`src/rtl/eth_mac_pkg.sv`:
```
// Shared Ethernet MAC definitions: link speed encoding, link speed monitor
// FSM states, default monitor thresholds and the period classifier.
package eth_mac_pkg;

   typedef enum logic [1:0] {
      SPEED_10M  = 2'b00,
      SPEED_100M = 2'b01,
      SPEED_1G   = 2'b10
   } link_speed_t;

   typedef enum logic {
      LSM_ACQUIRE = 1'b0,
      LSM_MEASURE = 1'b1
   } lsm_state_t;

   localparam int unsigned LSM_REF_CNT_WIDTH_DEF = 10;
   localparam int unsigned LSM_SYNC_STAGES_DEF   = 2;
   localparam int unsigned LSM_TH_1G_DEF         = 16;
   localparam int unsigned LSM_TH_100M_DEF       = 128;
   localparam int unsigned LSM_STABLE_COUNT_DEF  = 3;

   // Map a measured period (clk_125 cycles per divided rxc cycle) to a speed.
   function automatic link_speed_t lsm_classify(input int unsigned period,
                                                input int unsigned th_1g,
                                                input int unsigned th_100m);
      link_speed_t cls;
      if (period < th_1g) begin
         cls = SPEED_1G;
      end else if (period < th_100m) begin
         cls = SPEED_100M;
      end else begin
         cls = SPEED_10M;
      end
      return cls;
   endfunction

endpackage

```
`src/rtl/toggle_edge_sync.sv`:
```
// Synchronizes an asynchronous toggle into the local clock domain and emits a
// registered one-cycle pulse on each rising edge (latency SYNC_STAGES+1).
module toggle_edge_sync #(
   parameter int unsigned SYNC_STAGES = 2
) (
   input  logic clk_i,
   input  logic rst_ni,
   input  logic toggle_i,
   output logic rise_o
);

   logic [SYNC_STAGES-1:0] sync_q;
   logic                   hist_q;
   logic                   rise_q;

   // Synchronizer chain, history flop and registered rising-edge detect.
   always_ff @(posedge clk_i or negedge rst_ni) begin
      if (!rst_ni) begin
         sync_q <= '0;
         hist_q <= 1'b0;
         rise_q <= 1'b0;
      end else begin
         sync_q <= {sync_q[SYNC_STAGES-2:0], toggle_i};
         hist_q <= sync_q[SYNC_STAGES-1];
         rise_q <= sync_q[SYNC_STAGES-1] & ~hist_q;
      end
   end

   assign rise_o = rise_q;

endmodule

```
`src/rtl/link_speed_monitor.sv`:
```
// Measures the period of the divided receive clock against clk_125, classifies
// it as 1G/100M/10M and updates link_speed once STABLE_COUNT consecutive
// measurements agree. Loss of the receive clock is flagged by a counter timeout.
module link_speed_monitor
   import eth_mac_pkg::*;
#(
   parameter int unsigned REF_CNT_WIDTH = LSM_REF_CNT_WIDTH_DEF,
   parameter int unsigned SYNC_STAGES   = LSM_SYNC_STAGES_DEF,
   parameter int unsigned TH_1G         = LSM_TH_1G_DEF,
   parameter int unsigned TH_100M       = LSM_TH_100M_DEF,
   parameter int unsigned STABLE_COUNT  = LSM_STABLE_COUNT_DEF
) (
   input  logic                     clk_125,
   input  logic                     reset_n,
   input  logic                     rxc_div_toggle,
   output logic [1:0]               link_speed,
   output logic                     mii_mode,
   output logic                     rxc_present,
   output logic                     speed_change,
   output logic [REF_CNT_WIDTH-1:0] period_o,
   output logic                     period_valid
);

   localparam logic [REF_CNT_WIDTH-1:0] CNT_ONE  = REF_CNT_WIDTH'(1);
   localparam logic [REF_CNT_WIDTH-1:0] CNT_MAX  = '1;
   localparam logic [REF_CNT_WIDTH-1:0] CNT_LAST = CNT_MAX - CNT_ONE;
   localparam int unsigned              AGREE_W  = $clog2(STABLE_COUNT + 1);
   localparam logic [AGREE_W-1:0]       AGREE_ONE = AGREE_W'(1);
   localparam logic [AGREE_W-1:0]       AGREE_MAX = AGREE_W'(STABLE_COUNT);

   logic                     rise;
   lsm_state_t               state_q, state_d;
   logic [REF_CNT_WIDTH-1:0] cnt_q, cnt_d;
   logic                     meas_valid;
   logic                     timeout;
   logic [REF_CNT_WIDTH-1:0] meas_p;
   link_speed_t              meas_class;
   logic [REF_CNT_WIDTH-1:0] period_q;
   logic                     period_valid_q;
   logic                     present_q;
   link_speed_t              cand_q;
   logic [AGREE_W-1:0]       agree_q;
   link_speed_t              speed_q;
   logic                     speed_change_q;

   toggle_edge_sync #(
      .SYNC_STAGES(SYNC_STAGES)
   ) u_sync (
      .clk_i   (clk_125),
      .rst_ni  (reset_n),
      .toggle_i(rxc_div_toggle),
      .rise_o  (rise)
   );

   // FSM state register.
   always_ff @(posedge clk_125 or negedge reset_n) begin
      if (!reset_n) begin
         state_q <= LSM_ACQUIRE;
      end else begin
         state_q <= state_d;
      end
   end

   // Next-state: arm on the first edge, fall back to ACQUIRE on timeout.
   // The counter would reach saturation on the cycle it leaves CNT_LAST, so
   // that cycle is the timeout unless an edge arrives in it.
   always_comb begin
      state_d = state_q;
      case (state_q)
         LSM_ACQUIRE: if (rise) state_d = LSM_MEASURE;
         LSM_MEASURE: if (!rise && (cnt_q == CNT_LAST)) state_d = LSM_ACQUIRE;
         default:     state_d = LSM_ACQUIRE;
      endcase
   end

   // FSM outputs: measurement/timeout strobes and next counter value.
   always_comb begin
      meas_valid = 1'b0;
      timeout    = 1'b0;
      cnt_d      = '0;
      case (state_q)
         LSM_ACQUIRE: cnt_d = '0;
         LSM_MEASURE: begin
            if (rise) begin
               meas_valid = 1'b1;
            end else if (cnt_q == CNT_LAST) begin
               timeout = 1'b1;
            end else begin
               cnt_d = cnt_q + CNT_ONE;
            end
         end
         default: cnt_d = '0;
      endcase
   end

   // Period counter.
   always_ff @(posedge clk_125 or negedge reset_n) begin
      if (!reset_n) begin
         cnt_q <= '0;
      end else begin
         cnt_q <= cnt_d;
      end
   end

   // cnt_q never exceeds CNT_LAST in MEASURE, so the increment cannot wrap.
   assign meas_p     = cnt_q + CNT_ONE;
   assign meas_class = lsm_classify(32'(meas_p), TH_1G, TH_100M);

   // Measurement result registers and receive-clock presence flag.
   always_ff @(posedge clk_125 or negedge reset_n) begin
      if (!reset_n) begin
         period_q       <= '0;
         period_valid_q <= 1'b0;
         present_q      <= 1'b0;
      end else begin
         period_valid_q <= meas_valid;
         if (meas_valid) begin
            period_q  <= meas_p;
            present_q <= 1'b1;
         end else if (timeout) begin
            present_q <= 1'b0;
         end
      end
   end

   // Candidate class and saturating agreement count.
   always_ff @(posedge clk_125 or negedge reset_n) begin
      if (!reset_n) begin
         cand_q  <= SPEED_1G;
         agree_q <= '0;
      end else if (timeout) begin
         agree_q <= '0;
      end else if (meas_valid) begin
         if (meas_class == cand_q) begin
            if (agree_q != AGREE_MAX) agree_q <= agree_q + AGREE_ONE;
         end else begin
            cand_q  <= meas_class;
            agree_q <= AGREE_ONE;
         end
      end
   end

   // Commit a stable candidate that differs from the current link speed.
   always_ff @(posedge clk_125 or negedge reset_n) begin
      if (!reset_n) begin
         speed_q        <= SPEED_1G;
         speed_change_q <= 1'b0;
      end else begin
         speed_change_q <= 1'b0;
         if ((agree_q == AGREE_MAX) && (cand_q != speed_q)) begin
            speed_q        <= cand_q;
            speed_change_q <= 1'b1;
         end
      end
   end

   assign link_speed   = speed_q;
   assign mii_mode     = (speed_q != SPEED_1G);
   assign rxc_present  = present_q;
   assign speed_change = speed_change_q;
   assign period_o     = period_q;
   assign period_valid = period_valid_q;

endmodule
```
`config.mk`:
```
export PLATFORM = asap7
export DESIGN_NAME = link_speed_monitor
export DESIGN_NICKNAME = d
export VERILOG_FILES = /design/src/rtl/eth_mac_pkg.sv /design/src/rtl/toggle_edge_sync.sv /design/src/rtl/link_speed_monitor.sv
export SDC_FILE = /design/constraint.sdc
export NUM_CORES = 1
export LEC_CHECK = 0
export BUFFER_PORTS_ARGS = -buffer_cell BUFx2_ASAP7_75t_R
export CORE_UTILIZATION = 44
export CORNER = BC
export DETAILED_ROUTE_END_ITERATION = 10
export SLEW_MARGIN = 20
export SYNTH_ARGS = -nofsm -noshare
export SYNTH_HDL_FRONTEND = slang
export SYNTH_SLANG_ARGS = --single-unit
```
`constraint.sdc`:
```
# times in ps, capacitances in fF
create_clock -name clk_125 -period 500 [get_ports clk_125]
set_input_delay 50 -clock clk_125 [delete_from_list [all_inputs] [get_ports clk_125]]
set_output_delay 50 -clock clk_125 [all_outputs]
set_load 2 [all_outputs]
```
`asap7_excerpts/config.mk`:
```
# Some lines of asap7/config.mk
# A value set with ?= is a default, which the design's own settings replace.
export DONT_USE_CELLS          = *x1p*_ASAP7* *xp*_ASAP7*
export DONT_USE_CELLS          += SDF* ICG*
export IO_PLACER_H             ?= M4
export IO_PLACER_V             ?= M5
export MIN_ROUTING_LAYER       ?= M2
export MIN_CLK_ROUTING_LAYER   ?= M4
export MAX_ROUTING_LAYER       ?= M7
```
`asap7_excerpts/tech.lef`:
```
# Some lines of asap7/lef/asap7_tech_1x_201209.lef
LAYER M2
  TYPE ROUTING ;
  DIRECTION HORIZONTAL ;
  WIDTH 0.018 ;
  PITCH 0.045 0.036 ;
END M2
LAYER M3
  TYPE ROUTING ;
  DIRECTION VERTICAL ;
  PITCH 0.036 ;
  WIDTH 0.018 ;
END M3
LAYER M4
  TYPE ROUTING ;
  DIRECTION HORIZONTAL ;
  PITCH 0.048 ;
  WIDTH 0.024 ;
END M4
LAYER M5
  TYPE ROUTING ;
  DIRECTION VERTICAL ;
  PITCH 0.048 ;
  WIDTH 0.024 ;
END M5
LAYER M6
  TYPE ROUTING ;
  DIRECTION HORIZONTAL ;
  PITCH 0.064 ;
  WIDTH 0.032 ;
END M6
LAYER M7
  TYPE ROUTING ;
  DIRECTION VERTICAL ;
  PITCH 0.064 ;
  WIDTH 0.032 ;
  TYPE ROUTING ;
  DIRECTION VERTICAL ;
END M7
# Some lines of asap7/lef/asap7sc7p5t_28_R_1x_220121a.lef
SITE asap7sc7p5t
  CLASS CORE ;
  SIZE 0.054 BY 0.270 ;
END asap7sc7p5t
```
`asap7_excerpts/setRC.tcl`:
```
# Some lines of asap7/setRC.tcl
# Resistance in kohm and capacitance in fF, per um of wire. Final timing uses extracted values instead.
set_layer_rc -layer M2 -resistance 4.62311E-02 -capacitance 1.84542E-01
set_layer_rc -layer M3 -resistance 3.63251E-02 -capacitance 1.53955E-01
set_layer_rc -layer M4 -resistance 2.03083E-02 -capacitance 1.89434E-01
set_layer_rc -layer M5 -resistance 1.93005E-02 -capacitance 1.71593E-01
set_layer_rc -layer M6 -resistance 1.18619E-02 -capacitance 1.76146E-01
set_layer_rc -layer M7 -resistance 1.25311E-02 -capacitance 1.47030E-01
set_wire_rc -signal -resistance 3.23151E-02 -capacitance 1.73323E-01
set_wire_rc -clock -resistance 5.13971E-02 -capacitance 1.44549E-01
```
`asap7_excerpts/cells.lib`:
```
/* Parts of the Liberty data used for synthesis and timing (excerpt, values as in the source).
   Cells: for some kinds of gate, the type with the most instances after synthesis (run 1). Some
   cells of the worst setup path after synthesis (run 1) are included. Some of that path's arcs have
   their delay table, with only the index points near the path's slews and loads. The other tables
   are samples, cut to their first index points. Units and nominal conditions, the same in each
   file, are given once. Other cells, attributes and tables are omitted. */
/* asap7/lib/NLDM/asap7sc7p5t_AO_RVT_FF_nldm_211120.lib.gz */
library (asap7sc7p5t_AO_RVT_FF_nldm_211120) {
  delay_model : table_lookup;
  capacitive_load_unit (1,ff);
  leakage_power_unit : "1pW";
  time_unit : "1ps";
  voltage_unit : "1V";
  input_threshold_pct_fall : 50;
  input_threshold_pct_rise : 50;
  nom_temperature : 0;
  nom_voltage : 0.77;
  output_threshold_pct_fall : 50;
  output_threshold_pct_rise : 50;
  slew_lower_threshold_pct_fall : 10;
  slew_lower_threshold_pct_rise : 10;
  slew_upper_threshold_pct_fall : 90;
  slew_upper_threshold_pct_rise : 90;
  operating_conditions (PVT_0P77V_0C) {
    process : 1;
    temperature : 0;
    voltage : 0.77;
  }
  cell (AO21x1_ASAP7_75t_R) {
    area : 0.08748;
    leakage_power () {
      value : 82.0151;
    }
    pin (Y) {
      direction : output;
      function : "(A1 * A2) + (B)";
    }
    pin (A1) {
      direction : input;
      capacitance : 0.620008;
      rise_capacitance : 0.620008;
      fall_capacitance : 0.611597;
    }
    pin (A2) {
      direction : input;
      capacitance : 0.634173;
      rise_capacitance : 0.634173;
      fall_capacitance : 0.634001;
    }
    pin (B) {
      direction : input;
      capacitance : 0.634463;
      rise_capacitance : 0.626818;
      fall_capacitance : 0.634463;
    }
  }
}
/* asap7/lib/NLDM/asap7sc7p5t_INVBUF_RVT_FF_nldm_220122.lib.gz */
library (asap7sc7p5t_INVBUF_RVT_FF_nldm_211120) {
  lu_table_template (delay_template_7x7_x1) {
    variable_1 : input_net_transition;
    variable_2 : total_output_net_capacitance;
  }
  cell (BUFx6f_ASAP7_75t_R) {
    area : 0.1458;
    pin (Y) {
      direction : output;
      function : "A";
      timing () {
        related_pin : "A";
        timing_sense : positive_unate;
        timing_type : combinational;
        cell_fall (delay_template_7x7_x1) {
          index_1 ("5, 10, 20");
          index_2 ("5.76, 11.52");
          values ( \
            "13.293, 16.0337", \
            "14.9841, 17.745", \
            "18.0847, 20.795" \
          );
        }
      }
    }
    pin (A) {
      direction : input;
      capacitance : 1.33316;
      rise_capacitance : 1.33316;
      fall_capacitance : 1.32962;
    }
  }
  cell (INVx1_ASAP7_75t_R) {
    area : 0.04374;
    leakage_power () {
      value : 32.6162;
    }
    pin (Y) {
      direction : output;
      function : "!A";
    }
    pin (A) {
      direction : input;
      capacitance : 0.683716;
      rise_capacitance : 0.683678;
      fall_capacitance : 0.683716;
    }
  }
}
/* asap7/lib/NLDM/asap7sc7p5t_SIMPLE_RVT_FF_nldm_211120.lib.gz */
library (asap7sc7p5t_SIMPLE_RVT_FF_nldm_250407) {
  lu_table_template (delay_template_7x7) {
    variable_1 : input_net_transition;
    variable_2 : total_output_net_capacitance;
  }
  cell (AND2x2_ASAP7_75t_R) {
    area : 0.08748;
    cell_leakage_power : 91.3895;
    leakage_power () {
      value : 91.3895;
    }
    pin (Y) {
      direction : output;
      function : "(A * B)";
      timing () {
        related_pin : "B";
        timing_sense : positive_unate;
        timing_type : combinational;
        cell_rise (delay_template_7x7) {
          index_1 ("5, 10, 20");
          index_2 ("1.44, 2.88");
          values ( \
            "14.5526, 17.064", \
            "16.0074, 18.5079", \
            "18.674, 21.1732" \
          );
        }
      }
    }
    pin (A) {
      direction : input;
      capacitance : 0.565527;
      rise_capacitance : 0.565527;
      fall_capacitance : 0.554236;
    }
    pin (B) {
      direction : input;
      capacitance : 0.577011;
      rise_capacitance : 0.576139;
      fall_capacitance : 0.577011;
    }
  }
  cell (OR3x4_ASAP7_75t_R) {
    area : 0.13122;
    pin (Y) {
      direction : output;
      function : "(A) + (B) + (C)";
      timing () {
        related_pin : "C";
        timing_sense : positive_unate;
        timing_type : combinational;
        cell_fall (delay_template_7x7) {
          index_1 ("10, 20");
          index_2 ("2.88, 5.76");
          values ( \
            "35.1063, 38.4922", \
            "36.7885, 40.1743" \
          );
        }
      }
    }
    pin (A) {
      direction : input;
      capacitance : 0.654447;
      rise_capacitance : 0.654447;
      fall_capacitance : 0.653535;
    }
    pin (B) {
      direction : input;
      capacitance : 0.61331;
      rise_capacitance : 0.601332;
      fall_capacitance : 0.61331;
    }
    pin (C) {
      direction : input;
      capacitance : 0.642274;
      rise_capacitance : 0.629665;
      fall_capacitance : 0.642274;
    }
  }
  cell (OR4x1_ASAP7_75t_R) {
    area : 0.10206;
    pin (Y) {
      direction : output;
      function : "(A) + (B) + (C) + (D)";
      timing () {
        related_pin : "D";
        timing_sense : positive_unate;
        timing_type : combinational;
        cell_fall (delay_template_7x7) {
          index_1 ("20, 40, 80");
          index_2 ("0.72, 1.44");
          values ( \
            "27.7786, 30.6621", \
            "30.1552, 33.0999", \
            "33.5614, 36.5843" \
          );
        }
      }
    }
    pin (A) {
      direction : input;
      capacitance : 0.65693;
      rise_capacitance : 0.65693;
      fall_capacitance : 0.65538;
    }
    pin (B) {
      direction : input;
      capacitance : 0.613645;
      rise_capacitance : 0.602144;
      fall_capacitance : 0.613645;
    }
    pin (C) {
      direction : input;
      capacitance : 0.612334;
      rise_capacitance : 0.599666;
      fall_capacitance : 0.612334;
    }
    pin (D) {
      direction : input;
      capacitance : 0.630443;
      rise_capacitance : 0.61667;
      fall_capacitance : 0.630443;
    }
  }
  cell (XOR2x2_ASAP7_75t_R) {
    area : 0.16038;
    pin (Y) {
      direction : output;
      function : "(A * !B) + (!A * B)";
      timing () {
        related_pin : "B";
        timing_sense : non_unate;
        timing_type : combinational;
        cell_rise (delay_template_7x7) {
          index_1 ("10, 20");
          index_2 ("1.44, 2.88");
          values ( \
            "25.3921, 28.0178", \
            "28.3523, 30.9757" \
          );
        }
      }
    }
    pin (A) {
      direction : input;
      capacitance : 0.995826;
      rise_capacitance : 0.918719;
      fall_capacitance : 0.995826;
    }
    pin (B) {
      direction : input;
      capacitance : 1.08174;
      rise_capacitance : 1.08174;
      fall_capacitance : 1.0752;
    }
  }
}
/* asap7/lib/NLDM/asap7sc7p5t_SEQ_RVT_FF_nldm_220123.lib */
library (asap7sc7p5t_SEQ_RVT_FF_nldm_220123) {
  lu_table_template (delay_template_7x7) {
    variable_1 : input_net_transition;
    variable_2 : total_output_net_capacitance;
  }
  power_lut_template (passive_power_template_7x1) {
    variable_1 : input_transition_time;
  }
  cell (DFFASRHQNx1_ASAP7_75t_R) {
    area : 0.37908;
    leakage_power () {
      value : 190.671;
    }
    pin (QN) {
      direction : output;
      function : "IQN";
      timing () {
        related_pin : "CLK";
        timing_sense : non_unate;
        timing_type : rising_edge;
        cell_fall (delay_template_7x7) {
          index_1 ("5, 10");
          index_2 ("1.44, 2.88, 5.76");
          values ( \
            "40.4407, 46.7566, 56.3899", \
            "41.9779, 48.2945, 57.9249" \
          );
        }
      }
    }
    pin (CLK) {
      direction : input;
      capacitance : 0.503152;
      rise_capacitance : 0.503152;
      fall_capacitance : 0.502958;
      internal_power () {
        when : "(!D * !RESETN * !SETN * !QN)";
        rise_power (passive_power_template_7x1) {
          index_1 ("5, 10, 20");
          values ( \
            "0.3345, 0.32966, 0.324972" \
          );
        }
      }
    }
    pin (D) {
      direction : input;
      capacitance : 0.623429;
      rise_capacitance : 0.623429;
      fall_capacitance : 0.620511;
    }
    pin (RESETN) {
      direction : input;
      capacitance : 0.802909;
      rise_capacitance : 0.802909;
      fall_capacitance : 0.800303;
    }
    pin (SETN) {
      direction : input;
      capacitance : 1.16446;
      rise_capacitance : 1.16211;
      fall_capacitance : 1.16446;
    }
    ff (IQN,IQNN) {
      clear : "!SETN";
      clocked_on : "CLK";
      next_state : "!D";
      preset : "!RESETN";
    }
  }
}
```
* Use of the excerpt's cells after synthesis (run 1)
Instances and area:
- DFFASRHQNx1 | number 34, area of all instances 12.889 µm²
- AND2x2 | number 24, area of all instances 2.100 µm²
- INVx1 | number 24, area of all instances 1.050 µm²
- AO21x1 | number 13, area of all instances 1.137 µm²
- XOR2x2 | number 7, area of all instances 1.123 µm²
- OR4x1 | number 4, area of all instances 0.408 µm²
- BUFx6f | number 2, area of all instances 0.292 µm²
- OR3x4 | number 2, area of all instances 0.262 µm²
- types not in the excerpt (20) | number 46, area of all instances 4.724 µm²
- total | number 156, area of all instances 23.984 µm²

* Worst setup path after synthesis (run 1), arc by arc
No wires, ideal clock.
Launch: path kind register -> register, clock arrival at the launching flip-flop 0.0 ps
Arcs:
- DFFASRHQNx1 | arc CLK -> QN, edges rise -> fall, slew at the input 0.0 ps, fanout 5, output load 4.06 fF, cell delay 49.2 ps
- OR4x1 | arc D -> Y, edges fall -> fall, slew at the input 32.4 ps, fanout 1, output load 1.33 fF, cell delay 31.7 ps
- BUFx6f | arc A -> Y, edges fall -> fall, slew at the input 13.4 ps, fanout 10, output load 9.13 fF, cell delay 17.6 ps
- OR3x4 | arc C -> Y, edges fall -> fall, slew at the input 11.3 ps, fanout 2, output load 1.63 fF, cell delay 33.8 ps
- XOR2x2 | arc B -> Y, edges fall -> rise, slew at the input 12.4 ps, fanout 2, output load 1.20 fF, cell delay 25.7 ps
- AND2x2 | arc B -> Y, edges rise -> rise, slew at the input 8.5 ps, fanout 1, output load 0.62 fF, cell delay 14.2 ps
End of the path: data arrival time 172.2 ps, data required time 485.3 ps, slack 313.1 ps

==> flow_metrics.env, run 1 <==
export IMPL_dieArea_um2=88.0
export IMPL_hold_path_end="u_sync.sync_q[0]$_DFF_PN0_"
export IMPL_worst_pin_slew_ps=113
export IMPL_slowest_delay_ps=62
export IMPL_required_ps=524
export IMPL_cts_setup_buffers=0
export IMPL_numPortBuffers=18
export IMPL_hold_path_depth=1
export IMPL_max_freq_mhz=4570
export IMPL_cts_buffers=5
export IMPL_yosysUniqueCellTypes=28
export IMPL_r2r_start="cnt_q[0]$_DFF_PN0_"
export IMPL_grt_max_degree=35
export IMPL_setup_viol=0
export IMPL_grt_pass1_wl_um=644
export IMPL_vias_per_cell=5.54
export IMPL_core_area_um2=53.5
export IMPL_criticalPathCategory="register to register"
export IMPL_hold_buffers=0
export IMPL_cp_num_buf_inv=0
export IMPL_dp_hpwl_um=280
export IMPL_status="completed"
export IMPL_cts_tree="built"
export IMPL_drive_gt1_share_pct=35.4
export IMPL_relSlewSlack_pct=64.7
export IMPL_grt_pass1_vias=1354
export IMPL_rsz0062_at_grt="false"
export IMPL_first_pass_iters=3
export IMPL_clockBufferDepth=2
export IMPL_drc=0
export IMPL_end_kind="register"
export IMPL_hold_worst_slack_ps=9.18
export IMPL_fin_nets=211
export IMPL_r2r_end="agree_q[1]$_DFFE_PN0P_"
export IMPL_cp_slowest_cell="DFFASRHQNx1"
export IMPL_finalMaxSlewViolations=0
export IMPL_leakagePower_nw=13.8
export IMPL_postSynthCellCount=156
export IMPL_syn_avg_cell_area_um2=0.154
export IMPL_cts_root_buf="BUFx2"
export IMPL_cp_start_kind="register"
export IMPL_maxCapViolations=0
export IMPL_crit_chain="OR4x1 > NOR2x2 > AO21x1 > AO221x1 > OA21x2"
export IMPL_layout_common_cells="DFFASRHQNx1 (34), TIEHIx1 (34), INVx1 (24), AND2x2 (24), BUFx2 (24)"
export IMPL_fin_skew_ps=2.79
export IMPL_hold_viol_final=0
export IMPL_htree_levels=2
export IMPL_io_pins=19
export IMPL_cts_resized=0
export IMPL_cts_sinks=34
export IMPL_min_period_ps=219
export IMPL_ys_ff_latch=34
export IMPL_min_path_type="primary input to register"
export IMPL_die_height_um=9.38
export IMPL_worstHoldStart="rxc_div_toggle"
export IMPL_critPathMaxFanout=10
export IMPL_grt_ovfl_total=0
export IMPL_dr_total_vias=1456
export IMPL_crit_family="simple AND/OR/NAND/NOR gates"
export IMPL_synth_area_um2=24.0
export IMPL_num_antenna_cells=0
export IMPL_powerDensity_nw_per_um2=9690
export IMPL_nFillCells=279
export IMPL_yosys_warnings=1
export IMPL_r2r_cells=5
export IMPL_wirelength_um=380
export IMPL_num_rows=27
export IMPL_area_delta_synth_final_pct=19.1
export IMPL_initial_core_util_pct=44.8
export IMPL_clkTransAtPathRegs_ps=22
export IMPL_fin_util_pct=53.3
export IMPL_grt_use_total_pct=5.89
export IMPL_vdd_drop_max_uv=1440
export IMPL_fin_setup_tns_ps=0
export IMPL_yosysSeqAreaShare_pct=53.7
export IMPL_die_w_um=9.38
export IMPL_fin_crit_sh_pct=43.7
export IMPL_drt_iter0_markers=46
export IMPL_reg2reg_slack_ps=281
export IMPL_ant_nets=0
export IMPL_clock_latency_ps=37
export IMPL_routedWlPerCell_um=1.44
export IMPL_place_gp_congestion=0.499
export IMPL_arrival_ps=243
[Yosys cell counts]
library cell / n / share of area [%]
INVx1: 24 / 4.4
OR4x1: 4 / 1.7
OA21x2: 8 / 3.4
OR3x4: 2 / 1.1
AND5x1: 1 / 0.49
XOR2x2: 7 / 4.7
NOR2x1: 3 / 1.1
DFFASRHQNx1: 34 / 54
OA211x2: 1 / 0.49
BUFx3: 1 / 0.36
AND4x2: 1 / 0.49
NOR3x1: 1 / 0.67
AO221x1: 1 / 0.61
XNOR2x2: 1 / 0.67
OAI22x1: 1 / 0.61
OR5x1: 1 / 0.49
OAI21x1: 6 / 2.9
BUFx6f: 2 / 1.2
OR3x1: 3 / 1.1
AOI21x1: 2 / 0.97
TIEHIx1: 1 / 0.18
AND2x2: 24 / 8.8
AO21x1: 13 / 4.7
BUFx2: 3 / 0.91
AND3x1: 3 / 1.1
OR2x2: 3 / 1.1
NAND2x1: 4 / 1.5
NOR2x2: 1 / 0.61
[registers in the layout (all words and copies together) (netlist names)]
name,count
rxc_present,1
cnt_q,10
u_sync.hist_q,1
state_q,1
period_valid,1
speed_change,1
link_speed,2
u_sync.rise_o,1
u_sync.sync_q,2
period_o,10
agree_q,2
cand_q,2
[metal layers]
| layer | global-route usage, % | up-vias | routed length [µm] |
|---|---|---|---|
| M2 | 12.6 | 812 | 141 |
| M6 | 0 | 0 | 0 |
| M4 | 2.44 | 19 | 28 |
| M7 | 0 | - | 0 |
| M1 | - | 567 | - |
| M3 | 11.7 | 58 | 196 |
| M5 | 2.16 | 0 | 13 |
[kinds of logic (layout without fill, tap and decap cells)]
| family | count (synthesis) | after routing | synth area share [%] |
|---|---|---|---|
| AOI/OAI and AO/OA | 32 | 32 | 13.7 |
| xor gates and xnor gates | 8 | 8 | 5.35 |
| buffers and inverters | 30 | 50 | 6.87 |
| DFF | 34 | 34 | 53.7 |
| other | 1 | 34 | 0.182 |
| and+or+nand+nor | 51 | 51 | 20.1 |
[per-stage QoR]
stage	total power, W	worst slack (ps)	instances	area (µm²)
4_1_cts	0.000279	284	263	28.6
2_1_floorplan	0.000190	313	189	25.4
6_report	0.000277	281	263	28.6
3_3_place_gp	0.000207	293	255	27.7
5_1_grt	0.000287	277	263	28.6
3_5_place_dp	0.000209	288	255	27.7
[worst max-delay path by stage]
stage,start,to,slack [ps],depth (start not counted)
2_1_floorplan,cnt_q[1]$_DFF_PN0_,cnt_q[6]$_DFF_PN0_,313,5
3_3_place_gp,cnt_q[0]$_DFF_PN0_,agree_q[1]$_DFFE_PN0P_,293,5
3_5_place_dp,cnt_q[0]$_DFF_PN0_,agree_q[1]$_DFFE_PN0P_,288,5
4_1_cts,cnt_q[0]$_DFF_PN0_,agree_q[1]$_DFFE_PN0P_,284,5
5_1_grt,cnt_q[0]$_DFF_PN0_,agree_q[1]$_DFFE_PN0P_,277,5
6_report,cnt_q[0]$_DFF_PN0_,agree_q[1]$_DFFE_PN0P_,281,5
[area by class of cell]
cell class                 instances  area, µm²  area share [%]
tap                               54       1.57            5.51
sequential                        34       12.9            45.1
timing repair buffer              18       1.31            4.59
inverter                          24       1.05            3.68
multi-input combinational         91       9.40            32.9
tie                               34       1.49            5.21
clock buffer                       8      0.846            2.96
[report_power, final]
part / leakage [nW] / internal, W / switching [W]
sequential: 3.75 / 0.000102 / 0.0000167
combinational: 9.41 / 0.0000481 / 0.0000388
clock: 0.641 / 0.0000384 / 0.0000327
[worst register-to-register path: stages, from the launching register on]
cell,delay (ps)
DFFASRHQNx1,62
OR4x1,58
NOR2x2,28
AO21x1,18
AO221x1,22
OA21x2,18
(Power assumes the default switching activity.)
==> run 2: changes to the inputs <==
clock period = 220 ps   (was 500 ps; I/O delays follow)
==> flow_metrics.env, run 2 (synthesis results as in run 1) <==
export IMPL_crit_family="simple AND/OR/NAND/NOR gates"
export IMPL_fin_setup_tns_ps=0
export IMPL_cts_resized=0
export IMPL_core_area_um2=53.5
export IMPL_placed_area_um2=28.0
export IMPL_slowest_delay_ps=57
export IMPL_cp_start_kind="register"
export IMPL_grtUsagem2_pct=12.8
export IMPL_fin_skew_ps=3.02
export IMPL_required_ps=245
export IMPL_arrival_ps=235
export IMPL_violations="hold timing"
export IMPL_maxCapViolations=0
export IMPL_grt_pass1_vias=1409
export IMPL_grt_max_degree=35
export IMPL_ant_nets=0
export IMPL_status="complete, but fails checks"
export IMPL_wirelength_um=366
export IMPL_die_height_um=9.38
export IMPL_vdd_drop_max_uv=3520
export IMPL_io_pins=19
export IMPL_grt_use_total_pct=5.75
export IMPL_dr_total_vias=1473
export IMPL_clock_latency_ps=37
export IMPL_place_gp_congestion=0.523
export IMPL_cts_setup_buffers=0
export IMPL_cts_sinks=34
export IMPL_hold_buffers=2
export IMPL_crit_chain="OR4x1 > NOR2x2 > AO21x1 > AO221x1 > OA21x2"
export IMPL_cts_root_buf="BUFx2"
export IMPL_design_area_um2=29.0
export IMPL_hold_worst_slack_ps=-1.33
export IMPL_criticalPathCategory="register to register"
export IMPL_min_period_ps=210
export IMPL_routedWlPerCell_um=1.37
export IMPL_fin_nets=216
export IMPL_die_w_um=9.38
export IMPL_end_kind="register"
export IMPL_first_pass_iters=3
export IMPL_drive_gt1_share_pct=36.9
export IMPL_setup_viol=0
export IMPL_relSlewSlack_pct=63.8
export IMPL_clkTransAtPathRegs_ps=22
export IMPL_grtUsagem3_pct=11.0
export IMPL_num_rows=27
export IMPL_drt_iter0_markers=44
export IMPL_area_delta_synth_final_pct=20.8
export IMPL_dp_hpwl_um=270
export IMPL_cp_num_buf_inv=0
export IMPL_busiest_layer="M2"
export IMPL_initial_core_util_pct=44.8
export IMPL_worst_pin_slew_ps=116
export IMPL_hold_viol_final=4
export IMPL_cp_slowest_cell="DFFASRHQNx1"
export IMPL_num_antenna_cells=0
export IMPL_leakagePower_nw=14.1
export IMPL_max_freq_mhz=4770
export IMPL_drc=0
export IMPL_numPortBuffers=18
export IMPL_powerDensity_nw_per_um2=21800
export IMPL_grt_ovfl_total=0
export IMPL_vias_per_cell=5.50
export IMPL_gr_usage_m4_pct=2.30
export IMPL_fin_crit_sh_pct=95.3
export IMPL_finalMaxSlewViolations=0
export IMPL_min_path_type="primary input to asynchronous set/reset pin"
export IMPL_layout_common_cells="DFFASRHQNx1 (34), TIEHIx1 (34), BUFx2 (26)"
export IMPL_clockBufferDepth=2
export IMPL_cts_tree="built"
export IMPL_rsz0062_at_grt="false"
export IMPL_dieArea_um2=88.0
export IMPL_cts_buffers=5
export IMPL_htree_levels=2
export IMPL_grt_pass1_wl_um=643
export IMPL_critPathMaxFanout=10
run 2: cell types whose count changed in the layout (fill, tap and decap cells not counted), sizes merged:
cell	delta
BUF	+5
run 2: final timing paths:
| path | startpoint | end | slack, ps | depth (start not counted) |
|---|---|---|---|---|
| max | cnt_q[1]$_DFF_PN0_ | agree_q[1]$_DFFE_PN0P_ | 10 | 5 |
| min | reset_n | period_o[3]$_DFFE_PN0P_ | -1 | 1 |
| max reg2reg | cnt_q[1]$_DFF_PN0_ | agree_q[1]$_DFFE_PN0P_ | 10 | 5 |
| min reg2reg | u_sync.sync_q[0]$_DFF_PN0_ | u_sync.sync_q[1]$_DFF_PN0_ | 31 | 1 |
| max in group asynchronous | reset_n | cand_q[1]$_DFFE_PN1P_ | 166 | 1 |
| min in group clk_125 | rxc_div_toggle | u_sync.sync_q[0]$_DFF_PN0_ | 5 | 3 |
run 2: metrics by stage:
stage / cells / total power [W] / utilization (%) / hold WS (ps) / setup WS (ps)
final: 268 / 0.000633 / 54.1 / -1.33 / 10.4
after global routing: 268 / 0.000655 / 54.1 / 2.02 / 2.79
after CTS: 268 / 0.000638 / 54.1 / 2.72 / 10.8
after detailed placement: 258 / 0.000476 / 52.3 / 23.1 / 14.5
after global placement: 258 / 0.000474 / 52.3 / 23.1 / 18.3
after floorplan: 189 / 0.000431 / - / -3.79 / 33.1
run 2: layer usage:
| metal | share of wire [%] | vias to the layer above | wire length, µm |
|---|---|---|---|
| M7 | 0 | - | 0 |
| M2 | 38 | 824 | 140 |
| M4 | 7.7 | 17 | 28 |
| M5 | 3.6 | 0 | 13 |
| M3 | 50 | 55 | 183 |
| M6 | 0 | 0 | 0 |
| M1 | - | 577 | - |
run 2: area by class of cell:
type / instances / area (µm²)
Multi-Input combinational cell: 91 / 9.40
Tie cell: 34 / 1.49
Tap cell: 54 / 1.57
Inverter: 24 / 1.05
Clock buffer: 8 / 0.846
Timing Repair Buffer: 23 / 1.72
Sequential cell: 34 / 12.9
Fill cell: 291 / 24.6
run 2: power breakdown:
group          leakage (nW)  internal, W  switching (W)
clock network         0.641    0.0000872      0.0000754
logic                  9.73     0.000112      0.0000902
registers              3.75     0.000232      0.0000360
total                  14.1     0.000431       0.000202
run 2: worst register-to-register path: stages, from the launching register on:
cell         delay [ps]
DFFASRHQNx1          57
OR4x1                56
NOR2x2               26
AO21x1               19
AO221x1              22
OA21x2               18
